### src/rtl/bin_to_bcd_serial.sv
// Serial double-dabble: unsigned binary to packed 8421 BCD, one bit per clock.
// Latency: BIN_W cycles busy, then one cycle done. Backpressure: enb=0 stalls; start ignored while busy.
// Result digits are always 0..9 and stay on bcd_out until the next done or reset.
module bin_to_bcd_serial #(
    parameter int BIN_W  = 8,
    parameter int DIGITS = 3
) (
    input  logic                  clk,
    input  logic                  rst,
    input  logic                  enb,
    input  logic                  start,
    input  logic [BIN_W-1:0]      bin_in,
    output logic                  busy,
    output logic                  done,
    output logic [4*DIGITS-1:0]   bcd_out
);

    function automatic longint unsigned pow10(input int n);
        longint unsigned p;
        p = 1;
        for (int i = 0; i < n; i++) p = p * 10;
        return p;
    endfunction

    localparam longint unsigned MAX_BIN = (64'd1 << BIN_W) - 64'd1;
    localparam int CNT_W = $clog2(BIN_W + 1);
    localparam int BCD_W = 4 * DIGITS;

    generate
        if (BIN_W < 1 || BIN_W > 16) begin : g_bad_bin_w
            $error("bin_to_bcd_serial: BIN_W must be in 1..16");
        end
        if (pow10(DIGITS) <= MAX_BIN) begin : g_bad_digits
            $error("bin_to_bcd_serial: DIGITS too small for BIN_W");
        end
    endgenerate

    typedef enum logic [1:0] {
        IDLE  = 2'd0,
        SHIFT = 2'd1,
        DONE  = 2'd2
    } state_t;

    state_t             state_q, state_d;
    logic [CNT_W-1:0]   cnt_q, cnt_d;
    logic [BIN_W-1:0]   sh_q, sh_d;
    logic [BCD_W-1:0]   scr_q, scr_d;
    logic [BCD_W-1:0]   bcd_q, bcd_d;
    logic               busy_q, done_q;
    logic [BCD_W-1:0]   adj;
    logic [BCD_W-1:0]   stepped;
    logic               accept;

    always_comb begin
        adj = scr_q;
        for (int k = 0; k < DIGITS; k++) begin
            if (scr_q[4*k +: 4] >= 4'd5) adj[4*k +: 4] = scr_q[4*k +: 4] + 4'd3;
        end
        stepped = {adj[BCD_W-2:0], sh_q[BIN_W-1]};
    end

    assign accept = enb && start && (state_q != SHIFT);

    always_comb begin
        state_d = state_q;
        cnt_d   = cnt_q;
        sh_d    = sh_q;
        scr_d   = scr_q;
        bcd_d   = bcd_q;
        case (state_q)
            IDLE: ;
            SHIFT: begin
                if (enb) begin
                    scr_d = stepped;
                    sh_d  = sh_q << 1;
                    cnt_d = cnt_q - CNT_W'(1);
                    if (cnt_q == CNT_W'(1)) begin
                        state_d = DONE;
                        bcd_d   = stepped;
                    end
                end
            end
            DONE:    state_d = IDLE;
            default: state_d = IDLE;
        endcase
        // A start in the DONE cycle chains straight into the next conversion.
        if (accept) begin
            state_d = SHIFT;
            sh_d    = bin_in;
            scr_d   = '0;
            cnt_d   = CNT_W'(BIN_W);
        end
    end

    always_ff @(posedge clk) begin
        if (rst) begin
            state_q <= IDLE;
            cnt_q   <= '0;
            sh_q    <= '0;
            scr_q   <= '0;
            bcd_q   <= '0;
            busy_q  <= 1'b0;
            done_q  <= 1'b0;
        end else begin
            state_q <= state_d;
            cnt_q   <= cnt_d;
            sh_q    <= sh_d;
            scr_q   <= scr_d;
            bcd_q   <= bcd_d;
            busy_q  <= (state_d == SHIFT);
            done_q  <= (state_d == DONE);
        end
    end

    assign busy    = busy_q;
    assign done    = done_q;
    assign bcd_out = bcd_q;

endmodule

### config.mk
export PLATFORM = ihp-sg13g2
export DESIGN_NAME = bin_to_bcd_serial
export DESIGN_NICKNAME = d
export VERILOG_FILES = /design/src/rtl/bin_to_bcd_serial.sv
export SDC_FILE = /design/constraint.sdc
export NUM_CORES = 1
export LEC_CHECK = 0
export ABC_AREA = 1
export CAP_MARGIN = 25
export CELL_PAD_IN_SITES_DETAIL_PLACEMENT = 1
export CELL_PAD_IN_SITES_GLOBAL_PLACEMENT = 1
export CORE_MARGIN = 18
export CORE_UTILIZATION = 41
export CTS_CLUSTER_SIZE = 5
export DETAILED_ROUTE_END_ITERATION = 10
export DONT_BUFFER_PORTS = 1
export PLACE_DENSITY_LB_ADDON = 0.1
export SKIP_CTS_REPAIR_TIMING = 1
export SYNTH_ARGS = -nofsm -noshare
export SYNTH_HDL_FRONTEND = slang
export SYNTH_SLANG_ARGS = --single-unit
### constraint.sdc
create_clock -name clk -period 2.1 [get_ports clk]
set_clock_uncertainty 0.2 [all_clocks]
set_input_delay 0.21 -clock clk [delete_from_list [all_inputs] [get_ports clk]]
set_output_delay 0.21 -clock clk [all_outputs]
set_load 0.02 [all_outputs]
Word level (Yosys, flattened, before mapping)
Cells that the tools add are included.
Cells by class
  divide/modulo/power cells: 0
  order comparisons: 3
  multiplexer cells: 13
  add/sub/neg operators: 4
  equal/unequal tests: 5
  shifts and indexed selects: 0
  reduce and logical (&&, ||, !) cells: 9
  multiply operators: 0
  bitwise operators: 0
Operators with widths (count)
  8-bit 2-to-1 mux: 3
  4-bit 2-to-1 mux: 5
  4-bit by 3-bit >= comparator with 1-bit output (second input constant): 3
  4-bit by 2-bit adder with 4-bit output (second input constant): 2
  2-bit 2-to-1 mux: 3
  2-bit by 1-bit equality test with 1-bit output (second input constant): 2
  4-bit by 1-bit equality test with 1-bit output (second input constant): 1
  2-bit one-hot mux with 2 select lines: 1
  2-bit AND reduction: 2
  2-bit nonzero test: 2
  4-bit by 1-bit subtractor with 4-bit output (second input constant): 1
  3-bit by 2-bit adder with 3-bit output (second input constant): 1
  3-bit 2-to-1 mux: 1
  3-bit AND reduction: 1
  2-bit equality test (second input constant): 1
  1-bit logical AND: 2
  2-bit zero test: 1
  2-bit by 1-bit != test with 1-bit output (second input constant): 1
  2-bit OR reduction: 1
Storage, ports and cells
  input bits: 12
  output and inout port bits: 14
  register bits after elaboration: 40
  memory bits (read-only): 0
  bits in writable memories: 0
  latch bits: 0
  logic and storage cells: 42
  memories kept: 0

Logic depth before layout (Yosys ltp)
Gate-level depths: netlist (run 1).
  depth in word-level cells: 6
  mapped depth: 10
  mapped depth without buffers: 9

Worst setup path before layout (run 1)
No wires, ideal clock.
  path kind: flip-flop to flip-flop
  start point: register state_q[1]
  end point: register bcd_q[5], in the netlist bcd_out[5]
  clock period less this slack: 1.173 ns
  setup slack: 0.927 ns
  arrival time: 0.846 ns
  library setup time: 0.127 ns
  required time: 1.773 ns
  stages on the path, launching flop included: 10
  buffers on the path: 2
  path through: dfrbpq_1 -> inv_4 -> nand2_2 -> nor2b_2 -> buf_8 -> inv_4 -> nor3_2 -> buf_8 -> nand2_2 -> o21ai_1
On the way
  word-level cells in the longest chain between the ends: 2
Ends and longest elaborated chain
  start: declaration: RTL line 44  | state_t state_q, state_d;
  start signal: assignment: RTL line 105  | state_q <= state_d;
  2-bit by 1-bit equality test with 1-bit output: RTL line 70  | case (state_q)
  3-bit AND reduction (no source line)
  end signal: assignment: RTL line 101  | bcd_q <= '0;
  end signal: assignment: RTL line 109  | bcd_q <= bcd_d;
  end: declaration: RTL line 48  | logic [BCD_W-1:0] bcd_q, bcd_d;
No other way between the ends.
A chain may end at the register's enable or synchronous reset.

Worst setup path after layout (run 1)
  start point: input start
  end point: register sh_q[0]
On the way
  word-level cells in the longest chain between the ends: 4
  elaborated cells between the ends (all ways): 6
  classes of those cells: 1 x mux; 5 x reduce/logical
Ends and longest elaborated chain
  start: declaration: RTL line 11  | input logic start,
  1-bit logical AND (*) (2 in series): RTL line 62  | assign accept = enb && start && (state_q != SHIFT);
  2-bit nonzero test (no source line)
  2-bit AND reduction (no source line)
  end signal: assignment: RTL line 99  | sh_q <= '0;
  end signal: assignment: RTL line 107  | sh_q <= sh_d;
  end: declaration: RTL line 46  | logic [BIN_W-1:0] sh_q, sh_d;
Every way passes the cells marked *; elsewhere a longest branch is shown, timed or not.

==> results of run 1 <==
registers in the layout, indices dropped and copies added (netlist names):
| signal | flops |
|---|---|
| sh_q | 8 |
| bcd_out | 12 |
| busy | 1 |
| scr_q | 12 |
| cnt_q | 4 |
| state_q | 1 |
cell type report:
class	instances	area [um^2]	area share
timing repair buffer	15	181	0.0442
sequential	38	1860	0.453
multi-input combinational	166	1410	0.343
tie	38	276	0.0671
clock inverter	2	10.9	0.00265
clock buffer	9	131	0.0318
inverter	40	238	0.0578
per-stage QoR:
| step | cell area [um^2] | std cells |
|---|---|---|
| after floorplan | 3880 | 287 |
| final | 4110 | 308 |
| after global routing | 4110 | 308 |
| after CTS | 3980 | 300 |
| after detailed placement | 3840 | 289 |
| after global placement | 3840 | 289 |
critical path, stage by stage:
cell	delay, ns
dlygate4sd3_1	0.36
nand2_1	0.15
inv_1	0.09
nand2_2	0.13
inv_1	0.14
a22oi_1	0.10
nor2_1	0.06
dlygate4sd3_1	0.37
cell usage in the layout (no fill, tap or decap):
cell	instances
dlygate4sd3_1	8
nand2b_1	7
nand2_2	9
a22oi_1	1
a21oi_1	22
nor2b_2	1
nand3_1	2
buf_1	7
nor2_1	25
nor2_2	1
nor2b_1	15
inv_4	3
nor3_2	1
nand3b_1	1
o21ai_1	32
nand2_1	46
tiehi	38
dfrbpq_1	38
nor3_1	3
buf_4	9
inv_2	2
inv_1	37
where the power goes:
part / total, mW / switching (mW) / internal (mW)
clock network: 0.328 / 0.168 / 0.160
registers: 1.02 / 0.0111 / 1.01
logic: 0.100 / 0.0634 / 0.0366
per-layer routing:
metal	wire length (um)	part of all wire	GRT usage	vias to the layer above
Metal1	-	-	-	888
Metal3	2910	0.45	0.0880	4
Metal4	22	0.0034	0	0
Metal2	3550	0.55	0.142	690
Metal5	0	0	0	-
synth_stat cells (2+ instances only):
master     n
buf_8      3
nand2_2    9
inv_2      2
nand3_1    2
inv_4      3
inv_1     35
nand2_1   46
nand2b_1   7
a21oi_1   22
nor3_1     3
dfrbpq_1  38
nor2_1    25
o21ai_1   32
nor2b_1   15
cell families after synthesis:
group / share of synthesized area
simple gates: 0.252
compound gates: 0.139
buf+inv: 0.0915
flops: 0.516
other cells: 0.00201
final timing paths:
| check | start | end | depth (start not counted) |
|---|---|---|---|
| max | start | sh_q[0] | 8 |
| min | bin_in[5] | sh_q[5] | 4 |
| max reg2reg | busy | bcd_out[8] | 7 |
| min reg2reg | sh_q[6] | sh_q[6] | 2 |
==> reports/metrics.yaml, run 1 <==
drc: 0
criticalPathCategory: "in2reg"
yosys_warnings: 1
nets: 320
numCtsBuffers: 9
clk_latency_ns: 0.23
viasPerCell: 5.14
gp_congestion: 0.510
final_core_util: 0.484
hpwl_mm: 5.00
power.total_mw: 1.45
critical_path.endpoint_type: "flop"
antenna_found_initial: 0
dr.pass1.iters: 3
rsz0062_at_grt: "no"
slew_headroom: 0.903
fill_cells: 623
yosys-top-cells-area: "dfrbpq_1 (52%), nand2_1 (9.2%), o21ai_1 (8.0%)"
grt_pass1_wl_mm: 10.5
worst_ep_required_time_ns: 2.01
reg2reg_slack_ns: 0.57
finalSetupTns_ns: 0
die_w_um: 130
hold_viol_final: 0
drive_gt1_frac: 0.0844
setup_viol: 0
synth_cell_type_count: 22
track_usage: 0.0559
p_per_area_nw_per_um2: 352
io_pins: 26
yosysSeqAreaShare: 0.516
crit_path_start_kind: "primary input"
yosysTopAreaCellShare: 0.516
syn2layout_area_growth_pct: 13.8
arrival_ns: 1.62
antenna_left: 0
grt_overflow: 0
max_freq_ghz: 0.584
synth_area_um2: 3610
htreeDepth: 3
num_vias: 1582
post-route-period-util: 0.815
synth.largest_area_cell: "dfrbpq_1"
drtIter0Drc: 64
crit_fanout: 7
clockRootBuffer: "buf_4"
path_clk_slew_ns: 0.04
grt_pass1_vias: 1682
cap_viol_max_count: 0
slew_viol_final: 0
hold_path_class: "in2reg"
die_y_um: 130
tritoncts: "built"
rows: 24
initial_utilization: 0.425
min_period_ns: 1.71
wire_per_inst_um: 21.1
syn_avg_cell_area_um2: 14.4
worst_slack_ns: 0.388
tapcell.inserted: 0
core_area_um2: 8490
io_buffers: 0
drt-total-wl_mm: 6.48
vdd_drop_max_v: 0.00294
synth_ff_type: "dfrbpq_1"
netlist_instances: 250
status: "completed"
synth-seq-cells: 38
diodes: 0
worst_pin_slew_ns: 0.243
drv_fanout: 0
grt_max_degree: 9
pre_cts_slack_ns: 0.561
dieArea_um2: 16900
whs_ns: 0.00472
cts_buffer_depth: 2
cts_sinks: 38
leakage_nw: 257
Power figures use the tool's default switching activity.
==> inputs of run 2 (changes only) <==
==> constraint.sdc (replaced) <==
create_clock -name clk -period 1.7 [get_ports clk]
set_clock_uncertainty 0.2 [all_clocks]
set_input_delay 0.17 -clock clk [delete_from_list [all_inputs] [get_ports clk]]
set_output_delay 0.17 -clock clk [all_outputs]
set_load 0.02 [all_outputs]
==> reports/metrics.yaml, run 2 (synthesized netlist as in run 1, its figures left out) <==
max_freq_ghz: 0.611
hpwl_mm: 4.92  # -1.7%
cts_buffer_depth: 2  # unchanged
crit_path_start_kind: "primary input"
p_per_area_nw_per_um2: 428  # +22%
reg2reg_slack_ns: 0.20  # -0.37 ns
crit_path_start: "enb"
drv_fanout: 0  # unchanged
dieArea_um2: 16900  # unchanged
cap_viol_max_count: 0  # unchanged
die_w_um: 130  # unchanged
vdd_drop_max_v: 0.00193  # -34%
grt_overflow: 0  # unchanged
arrival_ns: 1.55  # -0.07 ns
leakage_nw: 255  # -0.72%
hold_viol_final: 0  # unchanged
slew_headroom: 0.909  # +0.00554
critPathMaxStageDelay_ns: 0.38  # about the same
io_pins: 26  # unchanged
numCtsBuffers: 9  # unchanged
grt_pass1_vias: 1741  # +3.5%
crit_fanout: 7  # unchanged
core_area_um2: 8490  # unchanged
drc: 0  # unchanged
wl_metal2_mm: 3.47  # -2.1%
worst_pin_slew_ns: 0.229  # -0.0139 ns
cts_sinks: 38  # unchanged
track_usage: 0.0545  # -0.00136
final_core_util: 0.493  # +0.00855
antenna_found_initial: 0  # unchanged
status: "completed"
clockRootBuffer: "buf_4"
viasPerCell: 5.15  # +0.33%
grt_pass1_wl_mm: 10.3  # -2.1%
min_period_ns: 1.64
cp_top_family: "buffers and inverters"
syn2layout_area_growth_pct: 15.8
gp_congestion: 0.513  # +0.69%
setup_viol: 0  # unchanged
tritoncts: "built"
path_clk_slew_ns: 0.04  # about the same
r2r.worst_path.cells: 7  # unchanged
dr.pass1.iters: 4  # +1
drtIter0Drc: 41  # -36%
drt-total-wl_mm: 6.38  # -1.6%
hold_path_class: "in2reg"
r2r-end: "sh_q[1]"
die_y_um: 130  # unchanged
final_cell_mix: "nand2_1 (46), dfrbpq_1 (38), tiehi (38)"
top_layer: "Metal4"
htreeDepth: 3  # unchanged
num_vias: 1613  # +2.0%
whs_ns: 0.0192  # +0.0145 ns
clk_latency_ns: 0.23  # about the same
hold_depth: 3  # -1
regArea_um2: 1860  # unchanged
metal3_length_mm: 2.89  # -0.89%
rows: 24  # unchanged
crit_path_end: "sh_q[1]"
worst_ep_required_time_ns: 1.61  # -0.40 ns
slew_viol_final: 0  # unchanged
reg2reg_from: "state_q[1]"
critPathSlowestCell: "dlygate4sd3_1"
initial_utilization: 0.425  # unchanged
final_common_cell: "nand2_1"
wire_per_inst_um: 20.4  # -3.2%
io_buffers: 0  # unchanged
path_cells: "dlygate4sd3_1 > nand2_1 > inv_1 > nand2_2 > inv_1 > o21ai_1 > a21oi_1 > dlygate4sd3_1"
nets: 325  # +1.6%
critical_path.endpoint_type: "flop"
tapcell.inserted: 0  # unchanged
drive_gt1_frac: 0.0831  # -0.00135
finalSetupTns_ns: 0  # unchanged
multi_input_area_um2: 1410  # unchanged
diodes: 0  # unchanged
worstSetupPathDepth: 8  # unchanged
cp_num_buf_inv: 4  # unchanged
grt_max_degree: 9  # unchanged
post-route-period-util: 0.963
fill_cells: 620  # -0.48%
antenna_left: 0  # unchanged
criticalPathCategory: "in2reg"
wl_metal4_um: 19  # -14%
==> run 2: how the worst min path moves through the flow <==
stage	endpoint	start
global placement	sh_q[0]	rst
CTS	sh_q[6]	rst
floorplan	cnt_q[3]	rst
finish	sh_q[2]	enb
detailed placement	sh_q[6]	rst
global route	sh_q[2]	enb
==> run 2: worst min-delay path: cells and delay by family <==
kind	cells	cell delay [ns]
compound gates	2	0.15
simple gates	1	0.10
==> run 2: power breakdown <==
part | internal, mW | switching (mW) | total (mW)
clock network | 0.198 | 0.210 | 0.408
registers | 1.24 | 0.0145 | 1.26
logic | 0.0487 | 0.0772 | 0.126
total | 1.49 | 0.302 | 1.79
==> run 2: metal layers <==
| layer | vias up | global-route usage |
|---|---|---|
| Metal4 | 0 | 0 |
| Metal2 | 709 | 0.132 |
| Metal3 | 8 | 0.0909 |
| Metal5 | - | 0 |
| Metal1 | 896 | - |
==> run 2: through the flow <==
| step | total power, mW | std cells | setup WS, ns | instance area, um^2 |
|---|---|---|---|---|
| finish | 1.79 | 313 | 0.0629 | 4180 |
| global route | 1.86 | 313 | -0.00640 | 4180 |
| CTS | 1.79 | 301 | 0.265 | 3990 |
| detailed placement | 1.38 | 290 | 0.284 | 3840 |
| global placement | 1.38 | 290 | 0.336 | 3840 |
| floorplan | 1.36 | 287 | 0.527 | 3880 |
==> run 2: final cells by class <==
type,instances,area share
Sequential cell,38,0.445
Inverter,40,0.0568
Timing Repair Buffer,20,0.0607
Clock buffer,9,0.0312
Multi-Input combinational cell,166,0.338
Clock inverter,2,0.00260
Tie cell,38,0.0659
==> inputs of run 3 (changes only) <==
--- a/config.mk
+++ b/config.mk
@@ -10,11 +10,11 @@
 export CELL_PAD_IN_SITES_DETAIL_PLACEMENT = 1
 export CELL_PAD_IN_SITES_GLOBAL_PLACEMENT = 1
 export CORE_MARGIN = 18
-export CORE_UTILIZATION = 41
+export CORE_UTILIZATION = 40
 export CTS_CLUSTER_SIZE = 5
 export DETAILED_ROUTE_END_ITERATION = 10
 export DONT_BUFFER_PORTS = 1
-export PLACE_DENSITY_LB_ADDON = 0.1
+export PLACE_DENSITY_LB_ADDON = 0.08
 export SKIP_CTS_REPAIR_TIMING = 1
 export SYNTH_ARGS = -nofsm -noshare
 export SYNTH_HDL_FRONTEND = slang
==> constraint.sdc (replaced) <==
create_clock -name clk -period 1.7 [get_ports clk]
set_clock_uncertainty 0.2 [all_clocks]
set_input_delay 0.255 -clock clk [delete_from_list [all_inputs] [get_ports clk]]
set_output_delay 0.255 -clock clk [all_outputs]
set_load 0.02 [all_outputs]
==> reports/metrics.yaml, run 3 (synthesized netlist as in run 1, its figures left out) <==
r2r.worst_path.cells: 7  # unchanged
criticalPathCategory: "in2reg"
leakage_nw: 266  # +4.2%
path_clk_slew_ns: 0.04  # about the same
hold_depth: 3  # unchanged
min_period_ns: 1.50  # -0.134 ns
htreeDepth: 3  # unchanged
slew_headroom: 0.908  # about the same
path_cells: "dlygate4sd3_1 > inv_1 > nand2_2 > inv_2 > buf_1 > o21ai_1 > nor2_1"
cp_num_buf_inv: 4  # unchanged
crit_fanout: 7  # unchanged
final_cell_mix: "nand2_1 (46), dfrbpq_1 (38), tiehi (38)"
dpl.cell_count: 291  # +0.34%
tritoncts: "built"
nets: 318  # -2.2%
worst_pin_slew_ns: 0.231  # +0.00132 ns
hpwl_mm: 4.85  # -1.4%
tapcell.inserted: 0  # unchanged
max_freq_ghz: 0.665  # +8.9%
dieArea_um2: 17200  # +1.8%
arrival_ns: 1.41  # -0.14 ns
holdCritStartpoint: "rst"
crit_path_start_kind: "primary input"
gp_congestion: 0.492  # -4.2%
status: "completed"
rows: 24  # unchanged
numCtsBuffers: 9  # unchanged
core_area_um2: 8580  # +1.0%
drive_gt1_frac: 0.0882  # +0.00517
vdd_drop_max_v: 0.00197  # +1.9%
rsz0062_at_grt: "no"
num_vias: 1556  # -3.5%
antenna_left: 0  # unchanged
drtIter0Drc: 81  # +98%
die_y_um: 131  # +0.90%
setup_viol: 0  # unchanged
hold_path_class: "in2reg"
dr.pass1.iters: 4  # unchanged
critPathMaxStageDelay_ns: 0.46  # +0.08 ns
initial_utilization: 0.421  # -0.00432
diodes: 0  # unchanged
viasPerCell: 5.08  # -1.3%
grt_overflow: 0  # unchanged
p_per_area_nw_per_um2: 438  # +2.3%
critical_path.endpoint_type: "flop"
grt_max_degree: 9  # unchanged
cp_top_family: "buffers and inverters"
reg2reg_from: "busy"
post-route-period-util: 0.884  # -0.0788
io_pins: 26  # unchanged
cts_sinks: 38  # unchanged
cap_viol_max_count: 0  # unchanged
fill_cells: 621  # +0.16%
hold_viol_final: 0  # unchanged
critPathSlowestCell: "dlygate4sd3_1"
cts_buffer_depth: 2  # unchanged
slew_viol_final: 0  # unchanged
clockRootBuffer: "buf_4"
fin_cells: 306  # -2.2%
worst_ep_required_time_ns: 1.60  # about the same
io_buffers: 0  # unchanged
clk_latency_ns: 0.23  # about the same
antenna_found_initial: 0  # unchanged
worstSetupPathDepth: 7  # -1
placed_area_um2: 3850  # +0.24%
drv_fanout: 0  # unchanged
drc: 0  # unchanged
crit_path_start: "rst"
grt_pass1_vias: 1713  # -1.6%
grt_pass1_wl_mm: 10.2  # -0.57%
wire_per_inst_um: 20.5  # +0.41%
die_w_um: 131  # +0.90%
drt-total-wl_mm: 6.26  # -1.8%
track_usage: 0.0540  # -0.000485
postLayoutCellArea_um2: 4060  # -2.9%
syn2layout_area_growth_pct: 12.5
finalSetupTns_ns: 0  # unchanged
final_common_cell: "nand2_1"
-- run 3: metrics by stage --
stage                     setup slack, ns  hold slack, ns  power, mW   util
after floorplan                     0.527          0.0744       1.36      -
after global placement              0.286          0.0976       1.38  0.449
after detailed placement            0.253          0.0999       1.38  0.449
after CTS                           0.235          -0.133       1.79  0.466
after global routing                0.117         0.00141       1.85  0.473
final                               0.197         0.00576       1.78  0.473
-- run 3: worst register-to-register path: stages (launching register included) --
cell,delay [ns]
dfrbpq_1,0.25
nand2_2,0.11
nor2b_2,0.14
inv_4,0.08
nor3_2,0.21
buf_2,0.19
nand2b_1,0.07
o21ai_1,0.04
-- run 3: cell type report --
type,count,area [um^2],share of cell area
Clock buffer,9,131,0.0322
Clock inverter,2,10.9,0.00268
Inverter,40,238,0.0585
Multi-Input combinational cell,166,1410,0.348
Sequential cell,38,1860,0.458
Tie cell,38,276,0.0679
Timing Repair Buffer,13,132,0.0326
-- run 3: power by group --
| part | internal [mW] | switching (mW) |
|---|---|---|
| clock network | 0.197 | 0.209 |
| logic | 0.0408 | 0.0749 |
| registers | 1.24 | 0.0141 |
-- run 3: path summary, 6_finish.rpt --
check | to | slack [ns]
setup reg to reg | bcd_out[8] | 0.28
hold / removal | bcd_out[10] | 0.006
hold reg to reg | cnt_q[2] | 0.11
setup / recovery | scr_q[7] | 0.20
-- run 3: metal layers --
layer / up-vias / routed length, um / global-route usage / part of all wire
Metal1: 887 / - / - / -
Metal2: 657 / 3480 / 0.138 / 0.56
Metal3: 12 / 2740 / 0.0848 / 0.44
Metal4: 0 / 41 / 0 / 0.0065
Metal5: - / 0 / 0 / 0
